The PDK used here is ASAP7 with modified .lib files: the timing, capacitance and power values were changed, while the .lef, .gds and wire RC files are unchanged. All results below are for the modified .lib, and differ from what the original PDK gives.

$ cat src/rtl/serial_sub.sv
// serial_sub: LSB-first bit-serial subtractor.
// Computes diff = a - b - bin (mod 2^WIDTH) one bit per clock with a single
// full-subtractor slice and a registered borrow. Start/busy/done handshake;
// the result is held until the next operation completes.
module serial_sub #(
  parameter int WIDTH = 8
) (
  input  logic             clk,
  input  logic             rst_n,
  input  logic             start,
  input  logic [WIDTH-1:0] a,
  input  logic [WIDTH-1:0] b,
  input  logic             bin,
  output logic             busy,
  output logic             done,
  output logic [WIDTH-1:0] diff,
  output logic             bout
);

  // Counter only needs to reach WIDTH-1; WIDTH >= 2 keeps CW >= 1.
  localparam int             CW   = $clog2(WIDTH);
  localparam logic [CW-1:0]  LAST = CW'(WIDTH - 1);

  typedef enum logic [1:0] {
    IDLE = 2'd0,
    RUN  = 2'd1,
    DONE = 2'd2
  } state_e;

  // One full-subtractor slice: returns {borrow_out, difference_bit}.
  function automatic logic [1:0] full_sub(input logic x, input logic y, input logic bi);
    logic d;
    logic bo;
    d  = x ^ y ^ bi;
    bo = (~x & y) | (~(x ^ y) & bi);
    return {bo, d};
  endfunction

  state_e           state_q;
  logic [WIDTH-1:0] a_q;
  logic [WIDTH-1:0] b_q;
  logic [WIDTH-1:0] res_q;
  logic [WIDTH-1:0] res_d;
  logic [WIDTH-1:0] diff_q;
  logic [CW-1:0]    cnt_q;
  logic             br_q;
  logic             br_d;
  logic             bout_q;
  logic             busy_q;
  logic             done_q;
  logic [1:0]       slice_s;

  // Subtractor slice on the current operand LSBs and the next result shift value.
  always_comb begin
    slice_s = full_sub(a_q[0], b_q[0], br_q);
    br_d    = slice_s[1];
    res_d   = {slice_s[0], res_q[WIDTH-1:1]};
  end

  // Control FSM, operand/result shifting and registered handshake outputs.
  always_ff @(posedge clk or negedge rst_n) begin
    if (!rst_n) begin
      state_q <= IDLE;
      a_q     <= '0;
      b_q     <= '0;
      res_q   <= '0;
      diff_q  <= '0;
      cnt_q   <= '0;
      br_q    <= 1'b0;
      bout_q  <= 1'b0;
      busy_q  <= 1'b0;
      done_q  <= 1'b0;
    end else begin
      case (state_q)
        // IDLE and DONE accept a new start identically (back-to-back ops).
        IDLE, DONE: begin
          done_q <= 1'b0;
          if (start) begin
            a_q     <= a;
            b_q     <= b;
            br_q    <= bin;
            cnt_q   <= '0;
            busy_q  <= 1'b1;
            state_q <= RUN;
          end else begin
            busy_q  <= 1'b0;
            state_q <= IDLE;
          end
        end
        RUN: begin
          a_q   <= {1'b0, a_q[WIDTH-1:1]};
          b_q   <= {1'b0, b_q[WIDTH-1:1]};
          br_q  <= br_d;
          res_q <= res_d;
          cnt_q <= cnt_q + 1'b1;
          if (cnt_q == LAST) begin
            diff_q  <= res_d;
            bout_q  <= br_d;
            busy_q  <= 1'b0;
            done_q  <= 1'b1;
            state_q <= DONE;
          end else begin
            state_q <= RUN;
          end
        end
        default: begin
          busy_q  <= 1'b0;
          done_q  <= 1'b0;
          state_q <= IDLE;
        end
      endcase
    end
  end

  assign busy = busy_q;
  assign done = done_q;
  assign diff = diff_q;
  assign bout = bout_q;

endmodule

$ cat config.mk
export PLATFORM = asap7
export DESIGN_NAME = serial_sub
export DESIGN_NICKNAME = d
export VERILOG_FILES = /design/src/rtl/serial_sub.sv
export SDC_FILE = /design/constraint.sdc
export NUM_CORES = 1
export LEC_CHECK = 0
export BC_NLDM_LIB_FILES = /design/modified/asap7sc7p5t_AO_RVT_FF_nldm_211120.lib /design/modified/asap7sc7p5t_INVBUF_RVT_FF_nldm_220122.lib /design/modified/asap7sc7p5t_OA_RVT_FF_nldm_211120.lib /design/modified/asap7sc7p5t_SIMPLE_RVT_FF_nldm_211120.lib /design/modified/asap7sc7p5t_SEQ_RVT_FF_nldm_220123.lib
export BUFFER_PORTS_ARGS = -buffer_cell BUFx2_ASAP7_75t_R
export CAP_MARGIN = 10
export CORE_ASPECT_RATIO = 0.7
export CORE_UTILIZATION = 50
export CORNER = BC
export CTS_CLUSTER_DIAMETER = 25
export DETAILED_ROUTE_END_ITERATION = 8
export HOLD_SLACK_MARGIN = 12.0
export MAX_ROUTING_LAYER = M5
export PLACE_DENSITY = 0.81
export SETUP_SLACK_MARGIN = 20.0
export SLEW_MARGIN = 20
export SYNTH_ARGS = -nofsm -noshare
export SYNTH_HDL_FRONTEND = slang
export SYNTH_SLANG_ARGS = --single-unit
$ cat constraint.sdc
# times in ps, capacitances in fF
create_clock -name clk -period 173 [get_ports clk]
set_clock_uncertainty 5 [all_clocks]
set_input_delay 25.95 -clock clk [delete_from_list [all_inputs] [get_ports clk]]
set_output_delay 25.95 -clock clk [all_outputs]
set_load 0.5 [all_outputs]
$ cat asap7_excerpts/config.mk
# Some lines of asap7/config.mk
# A value set with ?= is a default, which the design's own settings replace.
export DONT_USE_CELLS          = *x1p*_ASAP7* *xp*_ASAP7*
export DONT_USE_CELLS          += SDF* ICG*
export IO_PLACER_H             ?= M4
export IO_PLACER_V             ?= M5
export PLACE_DENSITY ?= 0.60
export MIN_ROUTING_LAYER       ?= M2
export MIN_CLK_ROUTING_LAYER   ?= M4
export MAX_ROUTING_LAYER       ?= M7
$ cat asap7_excerpts/tech.lef
# Some lines of asap7/lef/asap7_tech_1x_201209.lef
LAYER M2
  TYPE ROUTING ;
  DIRECTION HORIZONTAL ;
  WIDTH 0.018 ;
  PITCH 0.045 0.036 ;
END M2
LAYER M3
  TYPE ROUTING ;
  DIRECTION VERTICAL ;
  PITCH 0.036 ;
  WIDTH 0.018 ;
END M3
LAYER M4
  TYPE ROUTING ;
  DIRECTION HORIZONTAL ;
  PITCH 0.048 ;
  WIDTH 0.024 ;
END M4
LAYER M5
  TYPE ROUTING ;
  DIRECTION VERTICAL ;
  PITCH 0.048 ;
  WIDTH 0.024 ;
END M5
LAYER M6
  TYPE ROUTING ;
  DIRECTION HORIZONTAL ;
  PITCH 0.064 ;
  WIDTH 0.032 ;
END M6
LAYER M7
  TYPE ROUTING ;
  DIRECTION VERTICAL ;
  PITCH 0.064 ;
  WIDTH 0.032 ;
  TYPE ROUTING ;
  DIRECTION VERTICAL ;
END M7
# Some lines of asap7/lef/asap7sc7p5t_28_R_1x_220121a.lef
SITE asap7sc7p5t
  CLASS CORE ;
  SIZE 0.054 BY 0.270 ;
END asap7sc7p5t
$ cat asap7_excerpts/setRC.tcl
# Some lines of asap7/setRC.tcl
# Resistance in kohm and capacitance in fF, per um of wire. Final timing uses extracted values instead.
set_layer_rc -layer M2 -resistance 4.62311E-02 -capacitance 1.84542E-01
set_layer_rc -layer M3 -resistance 3.63251E-02 -capacitance 1.53955E-01
set_layer_rc -layer M4 -resistance 2.03083E-02 -capacitance 1.89434E-01
set_layer_rc -layer M5 -resistance 1.93005E-02 -capacitance 1.71593E-01
set_layer_rc -layer M6 -resistance 1.18619E-02 -capacitance 1.76146E-01
set_layer_rc -layer M7 -resistance 1.25311E-02 -capacitance 1.47030E-01
set_wire_rc -signal -resistance 3.23151E-02 -capacitance 1.73323E-01
set_wire_rc -clock -resistance 5.13971E-02 -capacitance 1.44549E-01
$ cat asap7_excerpts/modified/cells.lib
/* modified .lib (not the original values) */
/* Excerpt of the modified library that the flow read. Cells: for some kinds of gate, the type with
   the most instances after synthesis of run 1. Some cells of the worst setup path after synthesis
   of run 1 are included. Some of that path's arcs have their delay table, with only the index
   points near the path's slews and loads. Of an arc's conditions, only those that set its delay on
   the path are kept. The other tables are samples, cut to their first index points. All files have
   the units and conditions of the first. Everything else is left out. */
/* /design/modified/asap7sc7p5t_AO_RVT_FF_nldm_211120.lib (modified) */
library (asap7sc7p5t_AO_RVT_FF_nldm_211120) {
  delay_model : table_lookup;
  capacitive_load_unit (1,ff);
  leakage_power_unit : "1pW";
  time_unit : "1ps";
  voltage_unit : "1V";
  nom_voltage : 0.77;
  lu_table_template (delay_template_7x7_x1) {
    variable_1 : input_net_transition;
    variable_2 : total_output_net_capacitance;
  }
  power_lut_template (power_template_7x7_x1) {
    variable_1 : input_transition_time;
    variable_2 : total_output_net_capacitance;
  }
  cell (AO221x1_ASAP7_75t_R) {
    area : 0.1458;
    leakage_power () {
      value : 100.148;
    }
    pin (Y) {
      direction : output;
      function : "(A1 * A2) + (B1 * B2) + (C)";
      timing () {
        related_pin : "A2";
        timing_sense : positive_unate;
        timing_type : combinational;
        when : "(A1 * !B1 * !B2 * !C)";
        cell_rise (delay_template_7x7_x1) {
          index_1 ("5, 10, 20");
          index_2 ("0.72, 1.44");
          values ( \
            "18.9467, 21.4113", \
            "19.866, 22.3264", \
            "21.7273, 24.1795" \
          );
        }
      }
      internal_power () {
        related_pin : "C";
        when : "(!A1 * !A2 * !B1 * !B2)";
        rise_power (power_template_7x7_x1) {
          index_1 ("5, 10");
          index_2 ("0.72, 1.44, 2.88");
          values ( \
            "0.143693, 0.149449, 0.155844", \
            "0.139477, 0.144964, 0.149996" \
          );
        }
      }
    }
    pin (A1) {
      direction : input;
      capacitance : 0.414274;
    }
    pin (A2) {
      direction : input;
      capacitance : 0.387267;
    }
    pin (B1) {
      direction : input;
      capacitance : 0.450644;
    }
    pin (B2) {
      direction : input;
      capacitance : 0.424693;
    }
    pin (C) {
      direction : input;
      capacitance : 0.422185;
    }
  }
}
/* /design/modified/asap7sc7p5t_INVBUF_RVT_FF_nldm_220122.lib (modified) */
library (asap7sc7p5t_INVBUF_RVT_FF_nldm_211120) {
  lu_table_template (delay_template_7x7_x1) {
    variable_1 : input_net_transition;
    variable_2 : total_output_net_capacitance;
  }
  power_lut_template (power_template_7x7_x1) {
    variable_1 : input_transition_time;
    variable_2 : total_output_net_capacitance;
  }
  cell (BUFx12f_ASAP7_75t_R) {
    area : 0.26244;
    pin (Y) {
      direction : output;
      function : "A";
      timing () {
        related_pin : "A";
        timing_sense : positive_unate;
        timing_type : combinational;
        cell_fall (delay_template_7x7_x1) {
          index_1 ("20, 40");
          index_2 ("5.76, 11.52");
          values ( \
            "14.335, 15.8324", \
            "18.0407, 19.6149" \
          );
        }
      }
    }
    pin (A) {
      direction : input;
      capacitance : 2.21149;
    }
  }
  cell (BUFx3_ASAP7_75t_R) {
    area : 0.08748;
    leakage_power () {
      value : 238.751;
    }
    pin (Y) {
      direction : output;
      function : "A";
      timing () {
        related_pin : "A";
        timing_sense : positive_unate;
        timing_type : combinational;
        cell_rise (delay_template_7x7_x1) {
          index_1 ("5, 10");
          index_2 ("1.44, 2.88");
          values ( \
            "9.85923, 11.2801", \
            "11.1586, 12.561" \
          );
        }
      }
      internal_power () {
        related_pin : "A";
        rise_power (power_template_7x7_x1) {
          index_1 ("5, 10");
          index_2 ("1.44, 2.88");
          values ( \
            "0.721858, 0.74981", \
            "0.696899, 0.716501" \
          );
        }
      }
    }
    pin (A) {
      direction : input;
      capacitance : 0.589486;
    }
  }
  cell (BUFx6f_ASAP7_75t_R) {
    area : 0.1458;
    pin (Y) {
      direction : output;
      function : "A";
      timing () {
        related_pin : "A";
        timing_sense : positive_unate;
        timing_type : combinational;
        cell_rise (delay_template_7x7_x1) {
          index_1 ("5, 10");
          index_2 ("2.88, 5.76");
          values ( \
            "9.50266, 10.9466", \
            "10.8419, 12.2785" \
          );
        }
      }
    }
    pin (A) {
      direction : input;
      capacitance : 1.13319;
    }
  }
  cell (INVx1_ASAP7_75t_R) {
    area : 0.04374;
    leakage_power () {
      value : 38.4871;
    }
    pin (Y) {
      direction : output;
      function : "!A";
    }
    pin (A) {
      direction : input;
      capacitance : 0.55381;
    }
  }
  cell (INVx8_ASAP7_75t_R) {
    area : 0.1458;
    pin (Y) {
      direction : output;
      function : "!A";
      timing () {
        related_pin : "A";
        timing_sense : negative_unate;
        timing_type : combinational;
        cell_rise (delay_template_7x7_x1) {
          index_1 ("5, 10");
          index_2 ("5.76, 11.52, 23.04");
          values ( \
            "6.12536, 8.47713, 13.113", \
            "7.75583, 10.4118, 14.9852" \
          );
        }
      }
    }
    pin (A) {
      direction : input;
      capacitance : 4.14833;
    }
  }
}
/* /design/modified/asap7sc7p5t_OA_RVT_FF_nldm_211120.lib (modified) */
library (asap7sc7p5t_OA_RVT_FF_nldm_211120) {
  lu_table_template (delay_template_7x7_x1) {
    variable_1 : input_net_transition;
    variable_2 : total_output_net_capacitance;
  }
  cell (OA21x2_ASAP7_75t_R) {
    area : 0.10206;
    leakage_power () {
      value : 132.6;
    }
    pin (Y) {
      direction : output;
      function : "(A1 * B) + (A2 * B)";
      timing () {
        related_pin : "A1";
        timing_sense : positive_unate;
        timing_type : combinational;
        cell_rise (delay_template_7x7_x1) {
          index_1 ("5, 10, 20");
          index_2 ("1.44, 2.88, 5.76");
          values ( \
            "11.8351, 13.75, 17.03", \
            "12.941, 14.8563, 18.1338", \
            "15.0612, 16.9568, 20.2276" \
          );
        }
      }
    }
    pin (A1) {
      direction : input;
      capacitance : 0.612173;
    }
    pin (A2) {
      direction : input;
      capacitance : 0.642005;
    }
    pin (B) {
      direction : input;
      capacitance : 0.629958;
    }
  }
}
/* /design/modified/asap7sc7p5t_SIMPLE_RVT_FF_nldm_211120.lib (modified) */
library (asap7sc7p5t_SIMPLE_RVT_FF_nldm_250407) {
  lu_table_template (delay_template_7x7) {
    variable_1 : input_net_transition;
    variable_2 : total_output_net_capacitance;
  }
  cell (AND2x4_ASAP7_75t_R) {
    area : 0.1458;
    pin (Y) {
      direction : output;
      function : "(A * B)";
      timing () {
        related_pin : "A";
        timing_sense : positive_unate;
        timing_type : combinational;
        cell_rise (delay_template_7x7) {
          index_1 ("5, 10");
          index_2 ("2.88, 5.76, 11.52");
          values ( \
            "11.1857, 13.1595, 16.5665", \
            "11.9557, 13.9299, 17.3384" \
          );
        }
      }
    }
    pin (A) {
      direction : input;
      capacitance : 1.19599;
    }
    pin (B) {
      direction : input;
      capacitance : 1.15254;
    }
  }
  cell (AND3x1_ASAP7_75t_R) {
    area : 0.08748;
    cell_leakage_power : 116.068;
    leakage_power () {
      value : 116.068;
    }
    pin (Y) {
      direction : output;
      function : "(A * B * C)";
    }
    pin (A) {
      direction : input;
      capacitance : 0.692521;
    }
    pin (B) {
      direction : input;
      capacitance : 0.649194;
    }
    pin (C) {
      direction : input;
      capacitance : 0.684142;
    }
  }
  cell (FAx1_ASAP7_75t_R) {
    area : 0.20412;
    cell_leakage_power : 293.769;
    leakage_power () {
      value : 293.769;
    }
    pin (CON) {
      direction : output;
      function : "(!A * !B) + (!A * !CI) + (!B * !CI)";
      timing () {
        related_pin : "A";
        timing_sense : negative_unate;
        timing_type : combinational;
        cell_rise (delay_template_7x7) {
          index_1 ("5, 10");
          index_2 ("0.72, 1.44");
          values ( \
            "16.4339, 20.8564", \
            "18.0185, 22.4558" \
          );
        }
      }
    }
    pin (SN) {
      direction : output;
      function : "(A * B * !CI) + (A * !B * CI) + (!A * B * CI) + (!A * !B * !CI)";
    }
    pin (A) {
      direction : input;
      capacitance : 1.81852;
    }
    pin (B) {
      direction : input;
      capacitance : 1.99536;
    }
    pin (CI) {
      direction : input;
      capacitance : 1.46965;
    }
  }
  cell (NAND2x1_ASAP7_75t_R) {
    area : 0.08748;
    cell_leakage_power : 147.506;
    leakage_power () {
      value : 147.506;
    }
    pin (Y) {
      direction : output;
      function : "(!A) + (!B)";
      timing () {
        related_pin : "A";
        timing_sense : negative_unate;
        timing_type : combinational;
        cell_rise (delay_template_7x7) {
          index_1 ("5, 10, 20");
          index_2 ("0.72, 1.44");
          values ( \
            "6.51415, 8.19605", \
            "7.89094, 9.58289", \
            "10.3272, 12.3404" \
          );
        }
      }
    }
    pin (A) {
      direction : input;
      capacitance : 1.1653;
    }
    pin (B) {
      direction : input;
      capacitance : 1.16699;
    }
  }
  cell (NOR2x1_ASAP7_75t_R) {
    area : 0.08748;
    cell_leakage_power : 73.3966;
    leakage_power () {
      value : 73.3966;
    }
    pin (Y) {
      direction : output;
      function : "(!A * !B)";
      timing () {
        related_pin : "A";
        timing_sense : negative_unate;
        timing_type : combinational;
        cell_rise (delay_template_7x7) {
          index_1 ("5, 10");
          index_2 ("0.72, 1.44, 2.88");
          values ( \
            "5.97205, 7.63477, 10.8868", \
            "7.04476, 8.76055, 12.0289" \
          );
        }
      }
    }
    pin (A) {
      direction : input;
      capacitance : 1.04586;
    }
    pin (B) {
      direction : input;
      capacitance : 1.06002;
    }
  }
  cell (OR5x1_ASAP7_75t_R) {
    area : 0.11664;
    cell_leakage_power : 76.8373;
    leakage_power () {
      value : 76.8373;
    }
    pin (Y) {
      direction : output;
      function : "(A) + (B) + (C) + (D) + (E)";
      timing () {
        related_pin : "A";
        timing_sense : positive_unate;
        timing_type : combinational;
        cell_rise (delay_template_7x7) {
          index_1 ("5, 10, 20");
          index_2 ("0.72, 1.44, 2.88");
          values ( \
            "8.49514, 10.0129, 12.7673", \
            "9.57161, 11.0892, 13.8502", \
            "11.3523, 12.8862, 15.6582" \
          );
        }
      }
    }
    pin (A) {
      direction : input;
      capacitance : 0.448199;
    }
    pin (B) {
      direction : input;
      capacitance : 0.412758;
    }
    pin (C) {
      direction : input;
      capacitance : 0.411174;
    }
    pin (D) {
      direction : input;
      capacitance : 0.411495;
    }
    pin (E) {
      direction : input;
      capacitance : 0.443703;
    }
  }
  cell (TIEHIx1_ASAP7_75t_R) {
    area : 0.04374;
    cell_leakage_power : 1.7124;
    leakage_power () {
      value : 1.7124;
    }
    pin (H) {
      direction : output;
      function : "1";
    }
  }
}
/* /design/modified/asap7sc7p5t_SEQ_RVT_FF_nldm_220123.lib (modified) */
library (asap7sc7p5t_SEQ_RVT_FF_nldm_220123) {
  lu_table_template (delay_template_7x7) {
    variable_1 : input_net_transition;
    variable_2 : total_output_net_capacitance;
  }
  power_lut_template (passive_power_template_7x1) {
    variable_1 : input_transition_time;
  }
  cell (DFFASRHQNx1_ASAP7_75t_R) {
    area : 0.37908;
    leakage_power () {
      value : 265.033;
    }
    pin (QN) {
      direction : output;
      function : "IQN";
      timing () {
        related_pin : "CLK";
        timing_sense : non_unate;
        timing_type : rising_edge;
        cell_fall (delay_template_7x7) {
          index_1 ("5, 10, 20");
          index_2 ("0.72, 1.44, 2.88, 5.76");
          values ( \
            "32.1397, 35.5878, 41.1458, 49.6231", \
            "33.488, 36.9406, 42.4992, 50.9739", \
            "35.954, 39.401, 44.9672, 53.4424" \
          );
        }
      }
    }
    pin (CLK) {
      direction : input;
      capacitance : 0.447805;
      internal_power () {
        when : "(!D * !RESETN * !SETN * !QN)";
        rise_power (passive_power_template_7x1) {
          index_1 ("5, 10, 20");
          values ( \
            "0.57534, 0.567015, 0.558952" \
          );
        }
      }
    }
    pin (D) {
      direction : input;
      capacitance : 0.554852;
    }
    pin (RESETN) {
      direction : input;
      capacitance : 0.714589;
    }
    pin (SETN) {
      direction : input;
      capacitance : 1.03637;
    }
    ff (IQN,IQNN) {
      clear : "!SETN";
      clocked_on : "CLK";
      next_state : "!D";
      preset : "!RESETN";
    }
  }
}
# results with the modified .lib
-- Cells and area after synthesis of run 1, for the excerpt's cell types
- instances and area (cell type ; count ; total area (um2)):
    DFFASRHQNx1 ; 40 ; 15.163
    INVx1 ; 39 ; 1.706
    BUFx3 ; 21 ; 1.837
    AND3x1 ; 18 ; 1.575
    OA21x2 ; 16 ; 1.633
    AO221x1 ; 15 ; 2.187
    OR5x1 ; 9 ; 1.050
    BUFx6f ; 4 ; 0.583
    BUFx12f ; 2 ; 0.525
    NAND2x1 ; 2 ; 0.175
    FAx1 ; 1 ; 0.204
    AND2x4 ; 1 ; 0.146
    INVx8 ; 1 ; 0.146
    NOR2x1 ; 1 ; 0.087
    TIEHIx1 ; 1 ; 0.044
    other types (13) ; 27 ; 3.135
    all cells ; 198 ; 30.195

-- Slew, load and delay along the worst setup path after synthesis of run 1
OpenSTA, ideal clock, no wires.
- path type: register to register
- clock arrival at the launching flip-flop: 0.0 ps
- arc by arc (cell type ; timing arc ; edges ; input transition (ps) ; fanout ; output load (fF) ; arc delay (ps) ; output arrival (ps)):
    DFFASRHQNx1 ; CLK->QN ; rise->fall ; 0.0 ; 1 ; 2.21 ; 37.2 ; 37.2
    BUFx12f ; A->Y ; fall->fall ; 20.4 ; 10 ; 10.33 ; 15.6 ; 52.8
    INVx8 ; A->Y ; fall->rise ; 7.7 ; 8 ; 6.97 ; 7.5 ; 60.3
    AND2x4 ; A->Y ; rise->rise ; 9.3 ; 5 ; 3.42 ; 12.2 ; 72.6
    BUFx6f ; A->Y ; rise->rise ; 7.2 ; 10 ; 5.34 ; 11.3 ; 83.9
    AO221x1 ; A2->Y ; rise->rise ; 7.4 ; 1 ; 0.59 ; 18.9 ; 102.8
    BUFx3 ; A->Y ; rise->rise ; 8.7 ; 1 ; 0.55 ; 9.9 ; 112.8
- data arrival time: 112.8 ps
- required time: 155.3 ps
- setup slack: 42.5 ps

# results with the modified .lib
==> flow_metrics.env, run 1 <==
export IMPL_wl_um=503
export IMPL_yosys_most_used_dff="DFFASRHQNx1"
export IMPL_clock_path_buffers=2
export IMPL_placed_cell_area_um2=32.6
export IMPL_hp_class="in2reg"
export IMPL_r2r_end="diff[7]$_DFFE_PN0P_"
export IMPL_initial_core_util_pct=52.7
export IMPL_wl_per_cell_um=1.60
export IMPL_fin_ws_ps=25.6
export IMPL_dp_hpwl_um=347
export IMPL_tritoncts="built"
export IMPL_cts_htree_levels=2
export IMPL_rrSetupSlack_ps=26
export IMPL_cp_end_kind="flop"
export IMPL_cp_max_fo=10
export IMPL_ir_drop_mv=28.9
export IMPL_drive_gt1_share_pct=34.0
export IMPL_timing_rr_start="state_q[0]$_DFF_PN0_"
export IMPL_ys_ff_latch=40
export IMPL_hold_path_endpoint="b_q[1]$_DFFE_PN0P_"
export IMPL_synth_most_common_cell="DFFASRHQNx1"
export IMPL_syn_avg_cell_area_um2=0.153
export IMPL_clock_latency_ps=31
export IMPL_power_mw=2.56
export IMPL_synth_commonest_cells="DFFASRHQNx1, INVx1, BUFx3"
export IMPL_setup_viol_count_final=0
export IMPL_ys_types=28
export IMPL_syn_area_um2=30.2
export IMPL_hold_path_startpoint="b[1]"
export IMPL_clk_pin_slew_ps=21
export IMPL_ys_seq_area_share_pct=50.2
export IMPL_die_area_um2=96.0
export IMPL_synth_top_area_share_pct=50.2
export IMPL_worstPathRequired_ps=188
export IMPL_synthTopCellsByArea="DFFASRHQNx1, AO221x1, BUFx3"
export IMPL_cts_repair_resized=0
export IMPL_critPathLaunchType="flop"
export IMPL_cts_made_buffers=5
export IMPL_viasPerCell=6.27
export IMPL_route_detailed_drc=0
export IMPL_final_area_um2=35.1
export IMPL_io_pins=31
export IMPL_clock_fmax_mhz=6780
export IMPL_m2_length_um=189
export IMPL_yosysTopAreaCell="DFFASRHQNx1"
export IMPL_power_density_nw_per_um2=72800
export IMPL_final_nets=289
export IMPL_grt_pass1_wl_um=810
export IMPL_core_um2=57.3
export IMPL_diodes=0
export IMPL_root_buffer="BUFx2"
export IMPL_detailedPlace_worstSlack_ps=30.0
export IMPL_grtUsageTotal_pct=8.79
export IMPL_worstSetupPathType="reg2reg"
export IMPL_grt_overflow_total=0
export IMPL_rsz0062_at_grt="false"
export IMPL_grt_pass1_vias=1791
export IMPL_status="completed"
export IMPL_wl_m4_um=59
export IMPL_ys_warn_count=1
export IMPL_r2r_cells=3
export IMPL_area_delta_synth_final_pct=16.4
export IMPL_cp_arrival_ps=163
export IMPL_die_y_um=8.50
export IMPL_drv_cap=0
export IMPL_async_flop_share_pct=100
export IMPL_grt_max_degree=41
export IMPL_die_width_um=11.3
export IMPL_vias=1968
export IMPL_ant_nets=0
export IMPL_p_leak_nw=22.7
export IMPL_drt_pass1_iterations=4
export IMPL_utilization_pct=61.3
export IMPL_drtIter0Drc=45
export IMPL_drv_slew=0
export IMPL_hold_path_depth=4
export IMPL_hold_viol_final=0
export IMPL_numClockSinks=40
export IMPL_dr_wl_m3_um=233
export IMPL_slew_headroom_pct=67.5
export IMPL_finalCritPeriodShare_pct=85.2
export IMPL_worst_slew_pin_transition_ps=104
export IMPL_io_buffers=30
export IMPL_row_count=23
export IMPL_period_needed_ps=147
export IMPL_place_congestion=0.551
export IMPL_tns_ps=0
export IMPL_syn_inst=198
[stage by stage]
stage	hold WS, ps	std cells
after floorplan	6.08	237
after global placement	28.4	286
after detailed placement	28.8	286
after CTS	12.1	311
after global routing	15.0	314
final	17.8	314
[cells in the final DEF, fill, tap and decap left out, types with 3 or more instances in the layout]
master,instances
BUFx2,56
DFFASRHQNx1,40
TIEHIx1,40
INVx1,39
AND3x1,18
OA21x2,16
AO221x1,15
OR5x1,9
BUFx3,6
OR3x1,4
AO32x1,3
[registers in the layout, summed over array words and instances, names as in the netlist]
| signal | cells |
|---|---|
| a_q | 8 |
| b_q | 8 |
| diff | 8 |
| res_q | 7 |
| cnt_q | 3 |
| state_q | 2 |
| bout | 1 |
| br_q | 1 |
| busy | 1 |
| done | 1 |
[power breakdown]
part	leakage [nW]	switching (mW)	internal [mW]
combinational	14.5	0.369	0.691
clock	1.65	0.104	0.315
sequential	6.50	0.0715	1.01
total	22.7	0.544	2.01
[routing by layer]
metal	part of all wire (%)	GRT usage, %	vias up
M1	-	-	752
M2	38	16.6	1043
M3	46	11.9	148
M4	12	2.65	25
M5	4.0	2.13	0
M6	0	-	0
M7	0	-	-
[critical path, stage by stage, from the launching register on]
cell and delay (ps):
DFFASRHQNx1 61, INVx8 16, AND4x1 34, OA21x2 16
[worst max-delay path by stage]
stage | from | end | slack [ps] | cells past startpoint
global placement | state_q[0]$_DFF_PN0_ | diff[7]$_DFFE_PN0P_ | 32 | 3
floorplan | state_q[0]$_DFF_PN0_ | a_q[0]$_DFFE_PN0P_ | 43 | 6
CTS | state_q[0]$_DFF_PN0_ | diff[6]$_DFFE_PN0P_ | 27 | 3
finish | state_q[0]$_DFF_PN0_ | diff[7]$_DFFE_PN0P_ | 26 | 3
global route | state_q[0]$_DFF_PN0_ | diff[5]$_DFFE_PN0P_ | 24 | 3
detailed placement | state_q[0]$_DFF_PN0_ | diff[6]$_DFFE_PN0P_ | 30 | 3
[cell families after synthesis]
| family | share of synthesized area [%] |
|---|---|
| AO/OA/AOI/OAI | 18.2 |
| AND/OR/NAND/NOR | 13.0 |
| adder cells (fa/ha/maj) | 0.676 |
| flip-flops | 50.2 |
| buffers and inverters | 17.7 |
| other | 0.145 |
[final cells by class]
| type | count | area [um^2] |
|---|---|---|
| Clock buffer | 7 | 1.04 |
| Tie cell | 40 | 1.75 |
| Inverter | 41 | 1.97 |
| Multi-Input combinational cell | 83 | 9.64 |
| Fill cell | 296 | 22.2 |
| Timing Repair Buffer | 57 | 4.24 |
| Tap cell | 46 | 1.34 |
| Sequential cell | 40 | 15.2 |
[repair_timing]
item	in CTS	in global routing
hold endpoints to repair	57	4
setup buffers	0	0
hold buffers	18	3
Power figures use the tool's default switching activity.
==> run 2: changes to the inputs <==
- CORE_UTILIZATION: 50 -> 58
- PLACE_DENSITY: 0.81 -> 0.9
# results with the modified .lib
==> flow_metrics.env, run 2 (synthesis gave the netlist of run 1 again) <==
export IMPL_fin_ws_ps=28.6
export IMPL_cp_max_fo=10
export IMPL_tns_ps=0
export IMPL_drt_pass1_iterations=4
export IMPL_wl_m4_um=66
export IMPL_dp_hpwl_um=337
export IMPL_clock_fmax_mhz=6920
export IMPL_row_count=22
export IMPL_drive_gt1_share_pct=33.7
export IMPL_cp_end_kind="flop"
export IMPL_die_y_um=8.04
export IMPL_io_buffers=30
export IMPL_dr_wl_m3_um=280
export IMPL_hp_class="in2async"
export IMPL_numClockSinks=40
export IMPL_io_pins=31
export IMPL_rsz0062_at_grt="false"
export IMPL_cp_slowest_stage_delay_ps=58
export IMPL_cp_arrival_ps=160
export IMPL_diodes=0
export IMPL_worstSetupPathType="reg2reg"
export IMPL_viasPerCell=6.65
export IMPL_route_detailed_drc=0
export IMPL_final_instance_count_excl_fill=311
export IMPL_clk_pin_slew_ps=22
export IMPL_initial_core_util_pct=59.2
export IMPL_slew_headroom_pct=68.7
export IMPL_die_area_um2=85.4
export IMPL_cts_repair_resized=0
export IMPL_final_nets=287
export IMPL_finalCritPeriodShare_pct=83.5
export IMPL_crit_slowest_cell="DFFASRHQNx1"
export IMPL_die_width_um=10.6
export IMPL_cts_made_buffers=5
export IMPL_worstPathRequired_ps=189
export IMPL_grt_overflow_total=0
export IMPL_worst_slew_pin_transition_ps=100
export IMPL_tritoncts="built"
export IMPL_drtIter0Drc=64
export IMPL_grt_pass1_vias=1895
export IMPL_status="completed"
export IMPL_root_buffer="BUFx2"
export IMPL_clock_latency_ps=32
export IMPL_critPathLaunchType="flop"
export IMPL_r2r_cells=3
export IMPL_layout_common_cells="BUFx2, DFFASRHQNx1, TIEHIx1"
export IMPL_ir_drop_mv=25.6
export IMPL_vias=2067
export IMPL_period_needed_ps=144
export IMPL_m2_length_um=165
export IMPL_detailedPlace_worstSlack_ps=34.7
export IMPL_drv_slew=0
export IMPL_grt_pass1_wl_um=869
export IMPL_wl_um=541
export IMPL_power_density_nw_per_um2=73300
export IMPL_worst_hold_slack_ps=11.8
export IMPL_p_leak_nw=22.6
export IMPL_wl_per_cell_um=1.74
export IMPL_drv_cap=0
export IMPL_area_delta_synth_final_pct=15.9
export IMPL_ant_nets=0
export IMPL_place_inst=283
export IMPL_cts_htree_levels=2
export IMPL_place_congestion=0.586
export IMPL_grtUsageTotal_pct=10.4
export IMPL_core_um2=51.0
export IMPL_grt_max_degree=41
export IMPL_clock_path_buffers=2
export IMPL_hold_viol_final=0
export IMPL_setup_viol_count_final=0
export IMPL_power_mw=2.57
export IMPL_cp_cell_sequence="INVx8, AND4x1, OA21x2"
export IMPL_final_common_cell="BUFx2"
run 2: changes by cell type in the layout (fill, tap and decap cells not counted), sizes merged:
cell,delta
BUF,-2
INV,+1
run 2: critical path, delay by kind of cell (launching register included):
kind / cells / cell delay (ps)
flops: 1 / 58
buf+inv: 1 / 15
compound gates: 1 / 17
simple gates: 1 / 36
run 2: routing by layer:
layer / global-route usage (%) / up-vias / part of all wire (%)
M5: 3.25 / 0 / 5.4
M3: 15.7 / 172 / 52
M4: 2.44 / 30 / 12
M2: 17.7 / 1116 / 30
M7: - / - / 0
M1: - / 749 / -
M6: - / 0 / 0
run 2: layout make-up:
cell class	instances	area, um^2
Inverter	41	1.97
Sequential cell	40	15.2
Tie cell	40	1.75
Multi-Input combinational cell	83	9.64
Fill cell	226	16.0
Timing Repair Buffer	55	4.08
Tap cell	44	1.28
Clock inverter	1	0.0729
Clock buffer	7	1.04
run 2: final timing paths:
| kind | slack, ps | start | endpoint |
|---|---|---|---|
| setup / recovery | 29 | state_q[0]$_DFF_PN0_ | diff[5]$_DFFE_PN0P_ |
| hold / removal | 12 | rst_n | br_q$_DFFE_PN0P_ |
| setup reg to reg | 29 | state_q[0]$_DFF_PN0_ | diff[5]$_DFFE_PN0P_ |
| hold reg to reg | 30 | done$_DFFE_PN0P_ | done$_DFFE_PN0P_ |
| max in group asynchronous | 129 | rst_n | state_q[0]$_DFF_PN0_ |
| min in group clk | 16 | a[4] | a_q[4]$_DFFE_PN0P_ |
run 2: power by group:
part | internal, mW | switching (mW) | total [mW]
logic | 0.679 | 0.380 | 1.06
registers | 1.01 | 0.0708 | 1.08
clock network | 0.319 | 0.109 | 0.429
total | 2.00 | 0.560 | 2.57
run 2: what timing repair did:
item / in CTS / in global routing
setup buffers: 0 / 0
hold endpoints to repair: 57 / 0
hold buffers: 20 / 0
run 2: through the flow:
step | utilization, % | instance area, um^2
2_1_floorplan | - | 31.9
3_3_place_gp | 63.6 | 32.4
3_5_place_dp | 63.6 | 32.4
4_1_cts | 68.6 | 35.0
5_1_grt | 68.6 | 35.0
6_report | 68.6 | 35.0
==> run 3: changes to the inputs <==
- CORE_UTILIZATION: 58 -> 52
- PLACE_DENSITY: 0.9 -> 0.86
- clock period: 173 -> 120 ps (I/O delays scaled with it)
# results with the modified .lib
==> flow_metrics.env, run 3 (synthesis gave the netlist of run 1 again) <==
export IMPL_status="finished with violations"
export IMPL_violations="negative setup slack"
export IMPL_rrSetupSlack_ps=-15
export IMPL_final_area_um2=41.9
export IMPL_worstPathRequired_ps=147
export IMPL_final_nets=350
export IMPL_grt_overflow_total=0
export IMPL_p_leak_nw=34.4
export IMPL_layout_common_cells="BUFx2, BUFx3, DFFASRHQNx1, TIEHIx1, INVx1"
export IMPL_cp_end_kind="flop"
export IMPL_placed_cell_area_um2=33.7
export IMPL_area_delta_synth_final_pct=38.8
export IMPL_setup_viol_count_final=36
export IMPL_dp_hpwl_um=357
export IMPL_initial_core_util_pct=53.6
export IMPL_period_needed_ps=135
export IMPL_fin_ws_ps=-14.9
export IMPL_wl_m4_um=88
export IMPL_cp_max_fo=2
export IMPL_grt_pass1_wl_um=1060
export IMPL_power_density_nw_per_um2=114000
export IMPL_dr_wl_m3_um=350
export IMPL_viasPerCell=6.39
export IMPL_clock_fmax_mhz=7410
export IMPL_die_area_um2=93.0
export IMPL_m2_length_um=221
export IMPL_wl_um=686
export IMPL_drive_gt1_share_pct=50.9
export IMPL_worstSetupPathType="reg2reg"
export IMPL_hp_class="in2async"
export IMPL_core_um2=56.3
export IMPL_drv_cap=0
export IMPL_tritoncts="built"
export IMPL_r2r_cells=5
export IMPL_cts_made_buffers=5
export IMPL_vias=2404
export IMPL_critPathLaunchType="flop"
export IMPL_io_buffers=30
export IMPL_die_y_um=8.38
export IMPL_wl_per_cell_um=1.82
export IMPL_io_pins=31
export IMPL_route_detailed_drc=0
export IMPL_grtUsageTotal_pct=12.1
export IMPL_tns_ps=-256
export IMPL_place_congestion=0.580
export IMPL_diodes=0
export IMPL_drtIter0Drc=111
export IMPL_timing_rr_start="b_q[0]$_DFFE_PN0P_"
export IMPL_worst_slew_pin_transition_ps=80.3
export IMPL_ant_nets=0
export IMPL_hold_viol_final=0
export IMPL_grt_max_degree=41
export IMPL_drt_pass1_iterations=4
export IMPL_drv_slew=0
export IMPL_utilization_pct=74.4
export IMPL_clock_path_buffers=2
export IMPL_grt_pass1_vias=2242
export IMPL_die_width_um=11.1
export IMPL_finalCritPeriodShare_pct=112
export IMPL_r2r_end="diff[7]$_DFFE_PN0P_"
export IMPL_ir_drop_mv=41.4
export IMPL_clock_latency_ps=32
export IMPL_cp_arrival_ps=162
export IMPL_root_buffer="BUFx2"
export IMPL_cts_htree_levels=2
export IMPL_slew_headroom_pct=74.9
export IMPL_numClockSinks=40
export IMPL_final_common_cell="BUFx2"
export IMPL_clk_pin_slew_ps=23
export IMPL_rsz0062_at_grt="true"
export IMPL_row_count=23
run 3: changes by cell type in the layout (fill, tap and decap cells not counted), moves of 2 or more:
cell	before	now
AND2x4	1	4
NAND2x2	0	2
INVx2	0	12
BUFx3	5	41
NAND2x1	2	0
BUFx2	55	62
OA21x2	16	19
INVx1	39	27
BUFx6f	0	12
BUFx4f	0	2
run 3: per-stage QoR:
stage          cells  hold slack [ps]  setup slack (ps)  power (mW)
2_1_floorplan    237            -1.88             -9.91        3.47
3_3_place_gp     296             28.4             -7.99        3.20
3_5_place_dp     296             29.2             -13.7        3.23
4_1_cts          369             13.6             -10.9        4.59
5_1_grt          376             13.4             -19.0        4.85
6_report         376             10.3             -14.9        4.76
run 3: metal layers:
| layer | global-route usage, % | vias up | part of all wire, % |
|---|---|---|---|
| M5 | 2.50 | 0 | 3.8 |
| M2 | 20.2 | 1290 | 32 |
| M3 | 19.4 | 197 | 51 |
| M7 | - | - | 0 |
| M1 | - | 884 | - |
| M6 | - | 0 | 0 |
| M4 | 3.13 | 33 | 13 |
run 3: report_power, final:
part	switching, mW	internal, mW
Combinational	0.732	1.94
Clock	0.154	0.402
Sequential	0.0900	1.45
Total	0.976	3.79
run 3: cell type report:
type,instances,area (um^2)
Clock buffer,8,0.991
Fill cell,248,14.4
Inverter,41,2.14
Multi-Input combinational cell,89,10.6
Sequential cell,40,15.2
Tap cell,46,1.34
Tie cell,40,1.75
Timing Repair Buffer,112,9.90
run 3: repair_timing:
action | in CTS | in global routing
gates resized for setup | 43 | 4
hold buffers | 37 | 0
pin swaps | 19 | 4
setup endpoints to repair | 51 | 51
setup buffers | 19 | 7
hold endpoints to repair | 59 | 0
gates cloned | 9 | 0
run 3: worst max path at each step:
stage / from / endpoint / slack [ps]
floorplan: state_q[0]$_DFF_PN0_ / a_q[0]$_DFFE_PN0P_ / -10
CTS: br_q$_DFFE_PN0P_ / res_q[7]$_DFFE_PN0P_ / -11
global placement: b_q[0]$_DFFE_PN0P_ / res_q[7]$_DFFE_PN0P_ / -8
global route: br_q$_DFFE_PN0P_ / res_q[7]$_DFFE_PN0P_ / -19
finish: b_q[0]$_DFFE_PN0P_ / diff[7]$_DFFE_PN0P_ / -15
detailed placement: b_q[0]$_DFFE_PN0P_ / res_q[7]$_DFFE_PN0P_ / -14
run 3: critical path, stage by stage (launching register included):
cell and delay, ps:
DFFASRHQNx1 38, INVx2 10, FAx1 34, BUFx3 15, OR5x1 22, OA21x2 9
